==> config.mk <==
export PLATFORM = ihp-sg13g2
export DESIGN_NAME = alu_issue_stage_flat
export DESIGN_NICKNAME = d
export VERILOG_FILES = /design/src/rtl/alu_issue_stage_if.sv /design/src/rtl/alu_issue_stage.sv /design/src/flat_wrapper.sv
export SDC_FILE = /design/constraint.sdc
export NUM_CORES = 1
export LEC_CHECK = 0
export BUFFER_PORTS_ARGS = -buffer_cell sg13g2_buf_1
export CORE_ASPECT_RATIO = 0.75
export CORE_MARGIN = 20
export CORE_UTILIZATION = 49
export DETAILED_ROUTE_END_ITERATION = 10
export GPL_TIMING_DRIVEN = 0
export PLACE_DENSITY = 0.89
export SYNTH_ARGS = -nofsm -noshare
export SYNTH_HDL_FRONTEND = slang
export SYNTH_SLANG_ARGS = --single-unit
==> constraint.sdc <==
create_clock -name clk -period 1.88 [get_ports clk]
set_clock_uncertainty 0.15 [all_clocks]
set_input_delay 0.188 -clock clk [delete_from_list [all_inputs] [get_ports clk]]
set_output_delay 0.188 -clock clk [all_outputs]
set_load 0.03 [all_outputs]
==> src/rtl/alu_issue_stage_if.sv <==
// Boundary bundle of the ALU issue stage: decode handshake, squash, bypass sources and ALU side.
// The master modport is the issue stage itself; slave is the surrounding pipeline.
interface alu_issue_stage_if;
    logic        id_valid;
    logic        id_ready;
    logic [3:0]  id_op;
    logic [1:0]  id_rs1;
    logic [1:0]  id_rs2;
    logic [15:0] id_rs1_data;
    logic [15:0] id_rs2_data;
    logic        id_use_rs2;
    logic [15:0] id_imm;
    logic [1:0]  id_rd;
    logic        id_reg_write;
    logic        id_mem_read;

    logic        flush;

    logic        exm_valid;
    logic        exm_reg_write;
    logic        exm_mem_read;
    logic [1:0]  exm_rd;
    logic [15:0] exm_result;
    logic        wb_valid;
    logic        wb_reg_write;
    logic [1:0]  wb_rd;
    logic [15:0] wb_data;

    logic        ex_ready;
    logic        ex_valid;
    logic [3:0]  ex_op;
    logic [15:0] ex_a;
    logic [15:0] ex_b;
    logic [1:0]  ex_rd;
    logic        ex_reg_write;
    logic        ex_mem_read;

    modport master (
        input  id_valid, id_op, id_rs1, id_rs2, id_rs1_data, id_rs2_data,
               id_use_rs2, id_imm, id_rd, id_reg_write, id_mem_read,
               flush,
               exm_valid, exm_reg_write, exm_mem_read, exm_rd, exm_result,
               wb_valid, wb_reg_write, wb_rd, wb_data,
               ex_ready,
        output id_ready,
               ex_valid, ex_op, ex_a, ex_b, ex_rd, ex_reg_write, ex_mem_read
    );

    modport slave (
        output id_valid, id_op, id_rs1, id_rs2, id_rs1_data, id_rs2_data,
               id_use_rs2, id_imm, id_rd, id_reg_write, id_mem_read,
               flush,
               exm_valid, exm_reg_write, exm_mem_read, exm_rd, exm_result,
               wb_valid, wb_reg_write, wb_rd, wb_data,
               ex_ready,
        input  id_ready,
               ex_valid, ex_op, ex_a, ex_b, ex_rd, ex_reg_write, ex_mem_read
    );
endinterface

==> src/rtl/alu_issue_stage.sv <==
// One-entry issue buffer between decode and the ALU with operand bypass and load-use stall.
// Define ALU_ISSUE_FORWARD_EN to bypass from EX/MEM; otherwise any EX/MEM match stalls.
module alu_issue_stage (
    input  logic               clk,
    input  logic               reset,
    alu_issue_stage_if.master  bus
);

    typedef enum logic {EMPTY = 1'b0, HOLD = 1'b1} state_t;

    state_t      state_q, state_d;
    logic [3:0]  op_q;
    logic [1:0]  rs1_q, rs2_q, rd_q;
    logic        use_rs2_q, reg_write_q, mem_read_q;
    logic [15:0] a_q, b_q;

    logic        full;
    logic        exm_hit1, exm_hit2, wb_hit1, wb_hit2;
    logic        hazard, issue, advance, capture;
    logic [15:0] fwd_a, fwd_b;

    assign full = (state_q == HOLD);

    always_comb begin
        exm_hit1 = full && bus.exm_valid && bus.exm_reg_write && (bus.exm_rd == rs1_q);
        exm_hit2 = full && bus.exm_valid && bus.exm_reg_write && use_rs2_q && (bus.exm_rd == rs2_q);
        wb_hit1  = full && bus.wb_valid && bus.wb_reg_write && (bus.wb_rd == rs1_q);
        wb_hit2  = full && bus.wb_valid && bus.wb_reg_write && use_rs2_q && (bus.wb_rd == rs2_q);
    end

`ifdef ALU_ISSUE_FORWARD_EN
    // EX/MEM is younger than WB, so it takes priority; a load there has no data yet.
    always_comb begin
        fwd_a  = wb_hit1 ? bus.wb_data : a_q;
        fwd_b  = wb_hit2 ? bus.wb_data : b_q;
        if (exm_hit1) fwd_a = bus.exm_result;
        if (exm_hit2) fwd_b = bus.exm_result;
        hazard = (exm_hit1 || exm_hit2) && bus.exm_mem_read;
    end
`else
    // Without the EX/MEM bypass only the register-file write-through remains.
    always_comb begin
        fwd_a  = wb_hit1 ? bus.wb_data : a_q;
        fwd_b  = wb_hit2 ? bus.wb_data : b_q;
        hazard = exm_hit1 || exm_hit2;
    end
`endif

    assign issue            = full && !hazard;
    assign advance          = issue && bus.ex_ready;
    assign capture          = bus.id_valid && bus.id_ready;
    assign bus.id_ready     = !bus.flush && (!full || advance);
    assign bus.ex_valid     = issue;
    assign bus.ex_op        = op_q;
    assign bus.ex_a         = fwd_a;
    assign bus.ex_b         = fwd_b;
    assign bus.ex_rd        = rd_q;
    assign bus.ex_reg_write = issue && reg_write_q;
    assign bus.ex_mem_read  = issue && mem_read_q;

    always_comb begin
        state_d = state_q;
        if (bus.flush)    state_d = EMPTY;
        else if (capture) state_d = HOLD;
        else if (advance) state_d = EMPTY;
    end

    always_ff @(posedge clk or posedge reset) begin
        if (reset) state_q <= EMPTY;
        else        state_q <= state_d;
    end

    // A stalled entry re-latches its bypassed operands so they outlive the producer.
    always_ff @(posedge clk or posedge reset) begin
        if (reset) begin
            op_q        <= 4'b0000;
            rs1_q       <= 2'd0;
            rs2_q       <= 2'd0;
            rd_q        <= 2'd0;
            use_rs2_q   <= 1'b0;
            reg_write_q <= 1'b0;
            mem_read_q  <= 1'b0;
            a_q         <= 16'h0000;
            b_q         <= 16'h0000;
        end else if (capture) begin
            op_q        <= bus.id_op;
            rs1_q       <= bus.id_rs1;
            rs2_q       <= bus.id_rs2;
            rd_q        <= bus.id_rd;
            use_rs2_q   <= bus.id_use_rs2;
            reg_write_q <= bus.id_reg_write;
            mem_read_q  <= bus.id_mem_read;
            a_q         <= bus.id_rs1_data;
            b_q         <= bus.id_use_rs2 ? bus.id_rs2_data : bus.id_imm;
        end else if (full && !advance && !bus.flush) begin
            a_q         <= fwd_a;
            b_q         <= fwd_b;
        end
    end

endmodule

==> src/flat_wrapper.sv <==
// flat-port wrapper written by rule: the top's interface ports become plain ports
module alu_issue_stage_flat 
  (clk, reset, bus_id_valid, bus_id_op, bus_id_rs1, bus_id_rs2, bus_id_rs1_data, bus_id_rs2_data, bus_id_use_rs2, bus_id_imm, bus_id_rd, bus_id_reg_write, bus_id_mem_read, bus_flush, bus_exm_valid, bus_exm_reg_write, bus_exm_mem_read, bus_exm_rd, bus_exm_result, bus_wb_valid, bus_wb_reg_write, bus_wb_rd, bus_wb_data, bus_ex_ready, bus_id_ready, bus_ex_valid, bus_ex_op, bus_ex_a, bus_ex_b, bus_ex_rd, bus_ex_reg_write, bus_ex_mem_read);
  alu_issue_stage_if bus_i ();
  input  logic clk;
  input  logic reset;
  input wire logic [$bits(bus_i.id_valid)-1:0] bus_id_valid;
  input wire logic [$bits(bus_i.id_op)-1:0] bus_id_op;
  input wire logic [$bits(bus_i.id_rs1)-1:0] bus_id_rs1;
  input wire logic [$bits(bus_i.id_rs2)-1:0] bus_id_rs2;
  input wire logic [$bits(bus_i.id_rs1_data)-1:0] bus_id_rs1_data;
  input wire logic [$bits(bus_i.id_rs2_data)-1:0] bus_id_rs2_data;
  input wire logic [$bits(bus_i.id_use_rs2)-1:0] bus_id_use_rs2;
  input wire logic [$bits(bus_i.id_imm)-1:0] bus_id_imm;
  input wire logic [$bits(bus_i.id_rd)-1:0] bus_id_rd;
  input wire logic [$bits(bus_i.id_reg_write)-1:0] bus_id_reg_write;
  input wire logic [$bits(bus_i.id_mem_read)-1:0] bus_id_mem_read;
  input wire logic [$bits(bus_i.flush)-1:0] bus_flush;
  input wire logic [$bits(bus_i.exm_valid)-1:0] bus_exm_valid;
  input wire logic [$bits(bus_i.exm_reg_write)-1:0] bus_exm_reg_write;
  input wire logic [$bits(bus_i.exm_mem_read)-1:0] bus_exm_mem_read;
  input wire logic [$bits(bus_i.exm_rd)-1:0] bus_exm_rd;
  input wire logic [$bits(bus_i.exm_result)-1:0] bus_exm_result;
  input wire logic [$bits(bus_i.wb_valid)-1:0] bus_wb_valid;
  input wire logic [$bits(bus_i.wb_reg_write)-1:0] bus_wb_reg_write;
  input wire logic [$bits(bus_i.wb_rd)-1:0] bus_wb_rd;
  input wire logic [$bits(bus_i.wb_data)-1:0] bus_wb_data;
  input wire logic [$bits(bus_i.ex_ready)-1:0] bus_ex_ready;
  output wire logic [$bits(bus_i.id_ready)-1:0] bus_id_ready;
  output wire logic [$bits(bus_i.ex_valid)-1:0] bus_ex_valid;
  output wire logic [$bits(bus_i.ex_op)-1:0] bus_ex_op;
  output wire logic [$bits(bus_i.ex_a)-1:0] bus_ex_a;
  output wire logic [$bits(bus_i.ex_b)-1:0] bus_ex_b;
  output wire logic [$bits(bus_i.ex_rd)-1:0] bus_ex_rd;
  output wire logic [$bits(bus_i.ex_reg_write)-1:0] bus_ex_reg_write;
  output wire logic [$bits(bus_i.ex_mem_read)-1:0] bus_ex_mem_read;
  assign bus_i.id_valid = bus_id_valid;
  assign bus_i.id_op = bus_id_op;
  assign bus_i.id_rs1 = bus_id_rs1;
  assign bus_i.id_rs2 = bus_id_rs2;
  assign bus_i.id_rs1_data = bus_id_rs1_data;
  assign bus_i.id_rs2_data = bus_id_rs2_data;
  assign bus_i.id_use_rs2 = bus_id_use_rs2;
  assign bus_i.id_imm = bus_id_imm;
  assign bus_i.id_rd = bus_id_rd;
  assign bus_i.id_reg_write = bus_id_reg_write;
  assign bus_i.id_mem_read = bus_id_mem_read;
  assign bus_i.flush = bus_flush;
  assign bus_i.exm_valid = bus_exm_valid;
  assign bus_i.exm_reg_write = bus_exm_reg_write;
  assign bus_i.exm_mem_read = bus_exm_mem_read;
  assign bus_i.exm_rd = bus_exm_rd;
  assign bus_i.exm_result = bus_exm_result;
  assign bus_i.wb_valid = bus_wb_valid;
  assign bus_i.wb_reg_write = bus_wb_reg_write;
  assign bus_i.wb_rd = bus_wb_rd;
  assign bus_i.wb_data = bus_wb_data;
  assign bus_i.ex_ready = bus_ex_ready;
  assign bus_id_ready = bus_i.id_ready;
  assign bus_ex_valid = bus_i.ex_valid;
  assign bus_ex_op = bus_i.ex_op;
  assign bus_ex_a = bus_i.ex_a;
  assign bus_ex_b = bus_i.ex_b;
  assign bus_ex_rd = bus_i.ex_rd;
  assign bus_ex_reg_write = bus_i.ex_reg_write;
  assign bus_ex_mem_read = bus_i.ex_mem_read;
  alu_issue_stage u_core (.clk(clk), .reset(reset), .bus(bus_i));
endmodule
# After elaboration in Yosys (flattened, before gate mapping)
# Index checks and enable logic that the tools add are counted.
[word_totals] reg_bits=46 input_bits=107 out_inout_bits=42 elab_cells=50
[op_classes] n_eq_ne=4 mux=10 n_reduce_logical=26
[op_table] op="$mux 16" count=7
[op_table] op="$logic_and 1x1->1" count=18
[op_table] op="$eq 2x2->1" count=4
[op_table] op="$logic_not 1->1" count=4
[op_table] op="$mux 1" count=3
[op_table] op="$reduce_bool 3->1" count=1
[op_table] op="$logic_or 1x1->1" count=2
[op_table] op="$reduce_bool 2->1" count=1

# Depth between registers and ports, before layout
# Gate-level depths: netlist (run 1).
[depth] word_depth=13 mapped_depth=8 mapped_depth_nobuf=7

# Worst setup path after synthesis (run 1)
# OpenSTA, ideal clock, no wires.
[synth_timing] path_kind="input -> register" from="input port bus_wb_valid" to="register u_core.b_q[0]" arrival_time_ns=1.088 path_slack_ns=0.514 path_stages=8 path_cell_list="nand3_1 -> nor3_1 -> nand2_1 -> buf_2 -> buf_4 -> mux2_1 -> a22oi_1 -> o21ai_1"
[synth_via] elab_chain_len=7
[synth_rtl] item="start, declared" line="flat_wrapper.sv:24" text="input wire logic [$bits(bus_i.wb_valid)-1:0] bus_wb_valid;"
[synth_rtl] item="$logic_and 1x1->1 (4 in a row)" line="alu_issue_stage.sv:28" text="wb_hit2 = full && bus.wb_valid && bus.wb_reg_write && use_rs2_q && (bus.wb_rd == rs2_q);"
[synth_rtl] item="$mux 16" line="alu_issue_stage.sv:44" text="fwd_b = wb_hit2 ? bus.wb_data : b_q;"
[synth_rtl] item="via bus_ex_b[0]" line="flat_wrapper.sv:33" text="output wire logic [$bits(bus_i.ex_b)-1:0] bus_ex_b;"
[synth_rtl] item="$mux 16" line="alu_issue_stage.sv:95" text="end else if (full && !advance && !bus.flush) begin"
[synth_rtl] item="$mux 16" line="alu_issue_stage.sv:85" text="end else if (capture) begin"
[synth_rtl] item="end signal, assigned" line="alu_issue_stage.sv:94" text="b_q <= bus.id_use_rs2 ? bus.id_rs2_data : bus.id_imm;"
[synth_rtl] item="end signal, assigned" line="alu_issue_stage.sv:97" text="b_q <= fwd_b;"
[synth_rtl] item="end, declared" line="alu_issue_stage.sv:15" text="logic [15:0] a_q, b_q;"
# The timed path passes the listed nets, and every way through them passes these cells. The select of a mux whose other input is x is not followed.
# A chain may end at the register's enable or synchronous reset.

# Final worst setup path (run 1)
[layout_timing] from="register u_core.state_q, in the netlist u_core.full" to="output port bus_ex_b[2]"
[layout_via] elab_chain_len=5
[layout_rtl] item="start, declared" line="alu_issue_stage.sv:11" text="state_t state_q, state_d;"
[layout_rtl] item="start signal, assigned" line="alu_issue_stage.sv:70" text="else state_q <= state_d;"
[layout_rtl] item="$logic_and 1x1->1 (4 in a row)" line="alu_issue_stage.sv:28"
[layout_rtl] item="$mux 16" line="alu_issue_stage.sv:44"
[layout_rtl] item="end, declared" line="flat_wrapper.sv:33"
# No other way between the ends.

==> impl_metrics.tcl, run 1 <==
set metrics [dict create \
    status "completed" \
    grt_max_degree 9 \
    gp_congestion 0.585 \
    drt_iter0_markers 224 \
    cts.sinks 46 \
    area_growth_pct 30.8 \
    syn-instance-count 295 \
    synth_xor_area_share_pct 2.26 \
    coreArea_mm2 0.00978 \
    wl_metal3_um 6640 \
    crit_type "flop to primary output" \
    power_density_mw_per_mm2 400 \
    clockBufferDepth 2 \
    fin_nets 590 \
    ys_ff_latch 46 \
    syn_avg_cell_area_um2 17.4 \
    maxCapViolCount 0 \
    grt_pass1_wl_um 21400 \
    cts_buffers 9 \
    fin_setup_tns_ns 0 \
    dieArea_mm2 0.0203 \
    wl_metal4_um 551 \
    final_period_minus_worst_setup_slack_ns 1.79 \
    max_slew.worst_pin.slew_ns 0.280 \
    synth.mux.area_fraction_pct 18.4 \
    synth_compound_area_share_pct 15.8 \
    synth_comb_area_leader "multiplexers" \
    num_rows 22 \
    cts.reportedPaths.clkPinSlew_ns 0.05 \
    antennaDiodeCount 0 \
    rsz0062_at_grt "false" \
    clock_latency_ns 0.23 \
    hpwl_um 11900 \
    power.leakage_uw 0.236 \
    viasPerCell 5.95 \
    finalPower_uw 2680 \
    grt_util_all_layers_pct 9.70 \
    overflow 0 \
    routedWlPerCell_um 30.6 \
    ys_warn_count 1 \
    ff2ff_setup_slack_ns 0.15 \
    critPathArrivalTime_ns 1.46 \
    synth_cell_types 29 \
    critPathLaunchType "flop" \
    hold_viol 0 \
    cp-end-kind "primary output" \
    die_h_um 129 \
    wl_metal2_um 7510 \
    ctsRootBufferMaster "buf_4" \
    port_buffers 129 \
    layout-drive-gt1-share_pct 13.0 \
    drv_fanout 0 \
    dp_cells 451 \
    die_w_um 158 \
    synth_top_cells_by_area "dfrbpq_1 44%, mux2_1 18%, o21ai_1 7.8%, a22oi_1 6.8%, nand2_2 4.2%" \
    worst_hold_path_type "input pin to flop" \
    cts_htree_levels 3 \
    yosysSeqAreaShare_pct 43.9 \
    synthSimpleGateAreaFrac_pct 12.4 \
    io_pins 149 \
    fmax_mhz 557 \
    totalWireLength_um 14800 \
    cts_tree "built" \
    setup_violations 0 \
    vias 2875 \
    route.detailed.drc 0 \
    finish.utilization_pct 68.6 \
    drtPass1Iterations 4 \
    max_slew_margin_pct 88.8 \
    drv_slew 0 \
    peakVddDrop_mv 6.47 \
    drtAntennaViolNets 0 \
    stdcell_count 483 \
    initial_core_util_pct 52.4 \
    synth_nets 402 \
    worstPathRequired_ns 1.54 \
    cp_max_fo 8 \
    syn_area_mm2 0.00513 \
    fillers 482 \
    min_period_over_period_pct 95.5 \
    synth.top_cell.area_share_pct 43.9 \
    taps 0 \
    grt_pass1_vias 2971 \
    antenna_found_initial 0 \
    yosysTopAreaCell "dfrbpq_1" \
]
## power by group
group          switching [uW]  internal (uW)
clock network             216            179
registers                70.6           1510
logic                     412            291
## area by class of cell
cell class	instances	area, um2	share of cell area, %
clock buffers	9	131	1.95
inverters	19	105	1.57
multi-input cells	207	2510	37.4
repair buffers	177	1440	21.4
clock inverters	2	10.9	0.162
plain buffers	23	261	3.90
flip-flops and latches	46	2250	33.6
## critical path, stage by stage (launching register included)
cell      delay (ns)
dfrbpq_1        0.20
nand3_1         0.12
nor3_1          0.13
nand2_1         0.07
buf_2           0.15
buf_2           0.13
buf_2           0.15
mux2_1          0.16
buf_2           0.12
## metal layers
layer	part of all wire, %	up-vias	GRT usage (%)
Metal2	51	1345	24.4
Metal4	3.7	2	0.0689
Metal1	-	1450	-
Metal3	45	78	15.2
Metal5	0.44	-	0.161
## synth_stat cells
cell type and n:
mux2_1 51, dfrbpq_1 46, nand2b_1 9, a21o_1 1, mux2_2 1, nor2b_1 2
buf_1 9, nand3_1 11, nor2_2 1, o21ai_1 44, xnor2_1 4, nor2_1 3
dlygate4sd1_1 1, and2_1 2, buf_8 4, nor3_2 2, inv_2 1, nor3_1 1
buf_2 8, a22oi_1 32, a21o_2 1, or2_1 9, buf_4 1, inv_1 18
xor2_1 4, a21oi_2 2, a21oi_1 1, nand2_2 20, nand2_1 6
## path summary, 6_finish.rpt
kind                       cells past startpoint         endpoint                from
min in group asynchronous                      3  u_core.rs2_q[0]               reset
max in group asynchronous                      5   u_core.a_q[10]               reset
hold / removal                                 3    u_core.a_q[8]  bus_id_rs1_data[8]
setup reg to reg                              10   u_core.b_q[10]     u_core.rs1_q[0]
hold reg to reg                                2   u_core.b_q[14]      u_core.b_q[14]
setup / recovery                               8      bus_ex_b[2]         u_core.full
## cells in the final DEF (no fill, tap or decap), types with 2 or more instances in the layout
cell type,n
dlygate4sd3_1,11
nand2_1,6
nor3_2,2
buf_4,10
xor2_1,4
buf_1,162
nand3_1,11
buf_2,19
and2_1,2
nor2_1,3
nor2b_1,2
buf_8,6
xnor2_1,4
a21oi_2,2
nand2_2,20
inv_1,20
dfrbpq_1,46
or2_1,9
a22oi_1,32
mux2_1,51
nand2b_1,9
o21ai_1,44
## sequential cells by signal (all words and copies together), names as in the netlist, 2 cells and up
register / cells
u_core.rs1_q: 2
u_core.bus.ex_op: 4
u_core.a_q: 16
u_core.bus.ex_rd: 2
u_core.rs2_q: 2
u_core.b_q: 16
## logic make-up after synthesis
logic type | Yosys count
compound gates | 81
buf+inv | 42
flops | 46
mux | 52
xor+xnor | 8
simple gates | 66
## per-stage QoR
step | worst slack (ns) | hold WS [ns] | cell area, um2
floorplan | 0.514 | 0.112 | 5130
global placement | 0.157 | 0.123 | 6070
detailed placement | -0.0242 | 0.128 | 6260
CTS | 0.0361 | 0.00284 | 6610
global route | 0.00516 | 0.00359 | 6710
finish | 0.0852 | 0.0192 | 6710
## timing repair
item,in CTS,in global routing
hold endpoints to repair,11,1
hold buffers,10,1
setup buffers,3,7
resized for setup,1,9
setup endpoints to repair,8,32
pin swaps,1,2
Power figures use the tool's default switching activity.
==> run 2, diff against run 1 <==
- CELL_PAD_IN_SITES_DETAIL_PLACEMENT: not set -> 0
- CELL_PAD_IN_SITES_GLOBAL_PLACEMENT: not set -> 1
- CORE_UTILIZATION: 49 -> 37
- PLACE_DENSITY: 0.89 -> 0.88
==> impl_metrics.tcl, run 2 (same netlist as run 1, synthesis figures left out) <==
set metrics [dict create \
    clockBufferDepth 2 \
    power_density_mw_per_mm2 400 \
    gp_congestion 0.566 \
    ctsRootBufferMaster "buf_4" \
    cts.sinks 46 \
    multi_input_area_mm2 0.00251 \
    drv_slew 0 \
    grt_util_all_layers_pct 7.85 \
    clock_latency_ns 0.23 \
    port_buffers 129 \
    vias 2759 \
    initial_core_util_pct 38.6 \
    ff2ff_setup_slack_ns 0.16 \
    hpwl_um 12100 \
    totalWireLength_um 14900 \
    num_rows 26 \
    min_period_over_period_pct 94.6 \
    r2r_cells 9 \
    cts_tree "built" \
    max_slew.worst_pin.slew_ns 0.279 \
    wl_metal3_um 7270 \
    layout_common_cells "164 x buf_1, 51 x mux2_1, 46 x dfrbpq_1, 44 x o21ai_1, 32 x a22oi_1" \
    regToRegStartpoint "u_core.rs2_q[0]" \
    grt_max_degree 9 \
    crit_type "flop to primary output" \
    worst_hold_path_type "input pin to flop" \
    reg2reg_to "u_core.a_q[11]" \
    layout_commonest_cell "buf_1" \
    peakVddDrop_mv 5.61 \
    drtAntennaViolNets 0 \
    fillers 786 \
    cp-startpoint "u_core.rs2_q[0]" \
    routedWlPerCell_um 30.8 \
    die_h_um 142 \
    taps 0 \
    die_w_um 176 \
    critPathArrivalTime_ns 1.44 \
    drv_fanout 0 \
    drtPass1Iterations 4 \
    route.detailed.drc 0 \
    maxCapViolCount 0 \
    wl_metal4_um 197 \
    overflow 0 \
    max_slew_margin_pct 88.9 \
    finish.utilization_pct 50.4 \
    cp_max_fo 8 \
    viasPerCell 5.71 \
    area_growth_pct 30.8 \
    fmax_mhz 562 \
    crit_path_end "bus_ex_b[13]" \
    cts.reportedPaths.clkPinSlew_ns 0.04 \
    hold_viol 0 \
    drt_iter0_markers 101 \
    cts_htree_levels 3 \
    setup_violations 0 \
    io_pins 149 \
    finalPower_uw 2690 \
    cp-end-kind "primary output" \
    antennaDiodeCount 0 \
    coreArea_mm2 0.0133 \
    cts_buffers 9 \
    layout-drive-gt1-share_pct 12.4 \
    wl_metal2_um 7390 \
    grt_pass1_wl_um 21400 \
    fin_nets 590 \
    antenna_found_initial 0 \
    power.leakage_uw 0.448 \
    seq_area_mm2 0.00225 \
    worstPathRequired_ns 1.54 \
    dieArea_mm2 0.0250 \
    status "completed" \
    hold_path.startpoint "bus_id_rs1[0]" \
    critPathLaunchType "flop" \
    final_period_minus_worst_setup_slack_ns 1.78 \
    grt_pass1_vias 3015 \
]
## run 2: changes by cell type in the layout (fill, tap and decap cells not counted), sizes merged
cell         previous run  this run
buf                   197       196
dlygate4sd3            11        12
## run 2: final cells by class
cell class | count | share of cell area [%]
multi-input cells | 207 | 37.4
flip-flops and latches | 46 | 33.6
repair buffers | 177 | 21.3
plain buffers | 23 | 3.98
clock buffers | 9 | 1.95
inverters | 19 | 1.57
clock inverters | 2 | 0.162
## run 2: per-stage QoR
step,std cells,hold WS [ns],TNS [ns],area (um2),setup WS (ns)
after floorplan,295,0.112,0,5130,0.514
after global placement,424,0.121,0,6070,0.104
after detailed placement,451,0.127,0,6260,0.00381
after CTS,476,0.0128,0,6620,0.00171
after global routing,483,0.00131,-0.000694,6710,-0.000694
final,483,0.0271,0,6710,0.102
## run 2: routing by layer
layer / up-vias / GRT usage [%] / part of all wire [%]
Metal5: - / 0 / 0
Metal4: 0 / 0.112 / 1.3
Metal3: 24 / 14.1 / 49
Metal2: 1281 / 17.6 / 50
Metal1: 1454 / - / -
## run 2: what timing repair did
| action | 4_1_cts | 5_1_grt |
|---|---|---|
| setup endpoints to repair | 8 | 30 |
| setup buffers | 2 | 7 |
| hold endpoints to repair | 13 | 0 |
| hold buffers | 12 | 0 |
| resized for setup | 1 | 8 |
| pin swaps | 1 | 2 |
## run 2: how the worst min path moves through the flow
stage	to	cells past startpoint
after floorplan	u_core.a_q[10]	2
after global placement	u_core.a_q[1]	2
after detailed placement	u_core.a_q[1]	2
after CTS	u_core.a_q[3]	3
after global routing	u_core.a_q[14]	3
final	u_core.rs1_q[0]	2
## run 2: critical path, stage by stage, from the launching register on
cell and delay (ns):
dfrbpq_1 0.23, xor2_1 0.14, nor3_1 0.05, nand2_1 0.04, buf_4 0.13, buf_2 0.11, buf_2 0.16, mux2_1 0.19
buf_1 0.14
## run 2: power by group
| part | switching (uW) | internal [uW] |
|---|---|---|
| Combinational | 408 | 287 |
| Sequential | 64.8 | 1510 |
| Clock | 234 | 180 |
| Total | 706 | 1980 |
==> run 3, diff against run 2 <==
--- a/config.mk
+++ b/config.mk
@@ -7,2 +7,3 @@
 export LEC_CHECK = 0
+export ABC_AREA = 1
 export BUFFER_PORTS_ARGS = -buffer_cell sg13g2_buf_1
@@ -12,3 +13,3 @@
 export CORE_MARGIN = 20
-export CORE_UTILIZATION = 37
+export CORE_UTILIZATION = 36
 export DETAILED_ROUTE_END_ITERATION = 10
==> constraint.sdc (replaced) <==
create_clock -name clk -period 1.88 [get_ports clk]
set_clock_uncertainty 0.15 [all_clocks]
set_input_delay 0.094 -clock clk [delete_from_list [all_inputs] [get_ports clk]]
set_output_delay 0.094 -clock clk [all_outputs]
set_load 0.03 [all_outputs]
==> impl_metrics.tcl, run 3 <==
set metrics [dict create \
    status "completed" \
    ctsRootBufferMaster "buf_8" \
    peakVddDrop_mv 15.5 \
    maxCapViolCount 0 \
    critPathLaunchType "flop" \
    die_h_um 146 \
    syn-instance-count 418 \
    synth_top_cells_by_area "dfrbpq_1 42%, nand2_1 14%, o21ai_1 7.4%, nor2_1 5.5%, inv_1 4.9%" \
    critPathArrivalTime_ns 1.51 \
    antenna_found_initial 0 \
    yosysSeqAreaShare_pct 41.6 \
    cts_buffers 9 \
    cts_tree "built" \
    seq_area_mm2 0.00225 \
    cts.reportedPaths.clkPinSlew_ns 0.03 \
    worstPathRequired_ns 1.64 \
    worst_hold_path_type "input pin to flop" \
    slowest_stage "dfrbpq_1" \
    taps 0 \
    synth.top_cell.area_share_pct 41.6 \
    power.leakage_uw 0.484 \
    cts_htree_levels 3 \
    layout-drive-gt1-share_pct 4.70 \
    antennaDiodeCount 0 \
    ys_ff_latch 46 \
    grt_pass1_wl_um 24400 \
    critPathTopFamily "buffers and inverters" \
    ys.flop_type "dfrbpq_1" \
    num_rows 27 \
    grt_max_degree 9 \
    synth_cell_types 21 \
    fin_nets 724 \
    drv_slew 0 \
    crit_type "flop to primary output" \
    cts.sinks 46 \
    layout_common_cells "173 x buf_1, 102 x nand2_1, 51 x inv_1, 46 x dfrbpq_1, 44 x o21ai_1" \
    routedWlPerCell_um 26.9 \
    initial_core_util_pct 37.6 \
    fmax_mhz 569 \
    cpPeakStageDelay_ns 0.21 \
    die_w_um 182 \
    io_pins 149 \
    netlist_top_cells_count "102 x nand2_1, 49 x inv_1, 46 x dfrbpq_1" \
    power_density_mw_per_mm2 407 \
    max_slew_margin_pct 89.9 \
    cp_max_fo 8 \
    min_period_over_period_pct 93.4 \
    rsz0062_at_grt "false" \
    yosysMostFrequentCell "nand2_1" \
    hpwl_um 13600 \
    syn_avg_cell_area_um2 12.9 \
    synth_nets 525 \
    overflow 0 \
    grt_pass1_vias 3454 \
    yosysTopAreaCell "dfrbpq_1" \
    final_period_minus_worst_setup_slack_ns 1.76 \
    cpMostUsedCell "buf_1" \
    fin_setup_tns_ns 0 \
    cp-end-kind "primary output" \
    coreArea_mm2 0.0144 \
    port_buffers 130 \
    dieArea_mm2 0.0265 \
    fillers 879 \
    setup_violations 0 \
    max_slew.worst_pin.slew_ns 0.253 \
    route.detailed.drc 0 \
    layout_commonest_cell "buf_1" \
    clockBufferDepth 2 \
    area_growth_pct 33.8 \
    finish.utilization_pct 50.3 \
    critPathBufInv 5 \
    vias 3310 \
    ys_warn_count 1 \
    viasPerCell 5.36 \
    drtPass1Iterations 4 \
    drv_fanout 0 \
    post-cts-setup-buffer-count 0 \
    grt_util_all_layers_pct 8.25 \
    clock_latency_ns 0.18 \
    syn_area_mm2 0.00541 \
    hold_viol 0 \
    drtAntennaViolNets 0 \
    multi_input_area_mm2 0.00260 \
    gp_congestion 0.580 \
    drt_iter0_markers 277 \
    totalWireLength_um 16600 \
    crit_chain "nand3_1, nand3b_1, buf_1, buf_1, buf_1, nor2_1, a21oi_1, inv_1, buf_1" \
]
run 3: cell types whose count changed in the layout (fill, tap and decap cells not counted), moves of 19 or more:
cell,previous run,this run
mux2_1,51,13
nand2_1,6,102
inv_1,20,51
a22oi_1,32,0
nand2_2,20,1
a21oi_1,1,25
nor2_1,3,41
run 3: worst reg2reg max path: cells and delay by family, from the launching register on:
family                    cells  stage delay (ns)
xor gates and xnor gates      1             0.11
buffers and inverters         2             0.36
DFF                           1             0.21
AOI/OAI and AO/OA             1             0.22
and+or+nand+nor               7             0.55
run 3: final timing paths:
| check | startpoint | end | slack (ns) | depth (start not counted) |
|---|---|---|---|---|
| setup / recovery | u_core.full | bus_ex_a[12] | 0.12 | 9 |
| hold / removal | bus_id_rs1_data[4] | u_core.a_q[4] | 0.06 | 5 |
| setup reg to reg | u_core.rs2_q[0] | u_core.b_q[12] | 0.15 | 11 |
| hold reg to reg | u_core.a_q[11] | u_core.a_q[11] | 0.14 | 2 |
| max in group asynchronous | reset | u_core.reg_write_q | 0.78 | 5 |
| min in group asynchronous | reset | u_core.b_q[6] | 0.25 | 3 |
run 3: timing repair:
action,in CTS,in global routing
endpoints found under the setup margin,10,32
hold buffers,26,0
resized for setup,2,2
endpoints found under the hold margin,26,0
run 3: through the flow:
step	power (uW)	hold slack, ns	setup slack, ns	std cells	instance area [um2]
3_5_place_dp	2310	0.132	0.000544	580	6590
5_1_grt	3070	0.0874	0.000104	617	7240
6_report	2950	0.0648	0.124	617	7240
4_1_cts	2960	0.0602	0.0569	617	7240
3_3_place_gp	2270	0.128	0.197	548	6350
2_1_floorplan	2060	0.0753	0.435	418	5410
run 3: layout make-up:
cell class              count  share of cell area, %
plain buffers              28                   3.91
clock buffers               9                   2.93
clock inverters             2                  0.150
inverters                  50                   3.78
multi-input cells         294                   35.9
flip-flops and latches     46                   31.1
repair buffers            188                   22.2
run 3: cells by family after synthesis:
family / share of synthesized area, %
and+or+nand+nor: 29.7
DFF: 41.6
buffers and inverters: 10.3
xor gates and xnor gates: 2.15
muxes: 4.36
AOI/OAI and AO/OA: 11.8
run 3: metal layers:
layer / global-route usage (%) / wire, um
Metal2: 19.4 / 8030
Metal3: 14.2 / 8130
Metal4: 0 / 401
Metal5: 0 / 0
run 3: power breakdown:
group          internal, uW  switching (uW)
Sequential             1530            62.7
Clock                   355             258
Combinational           288             454
Total                  2170             775
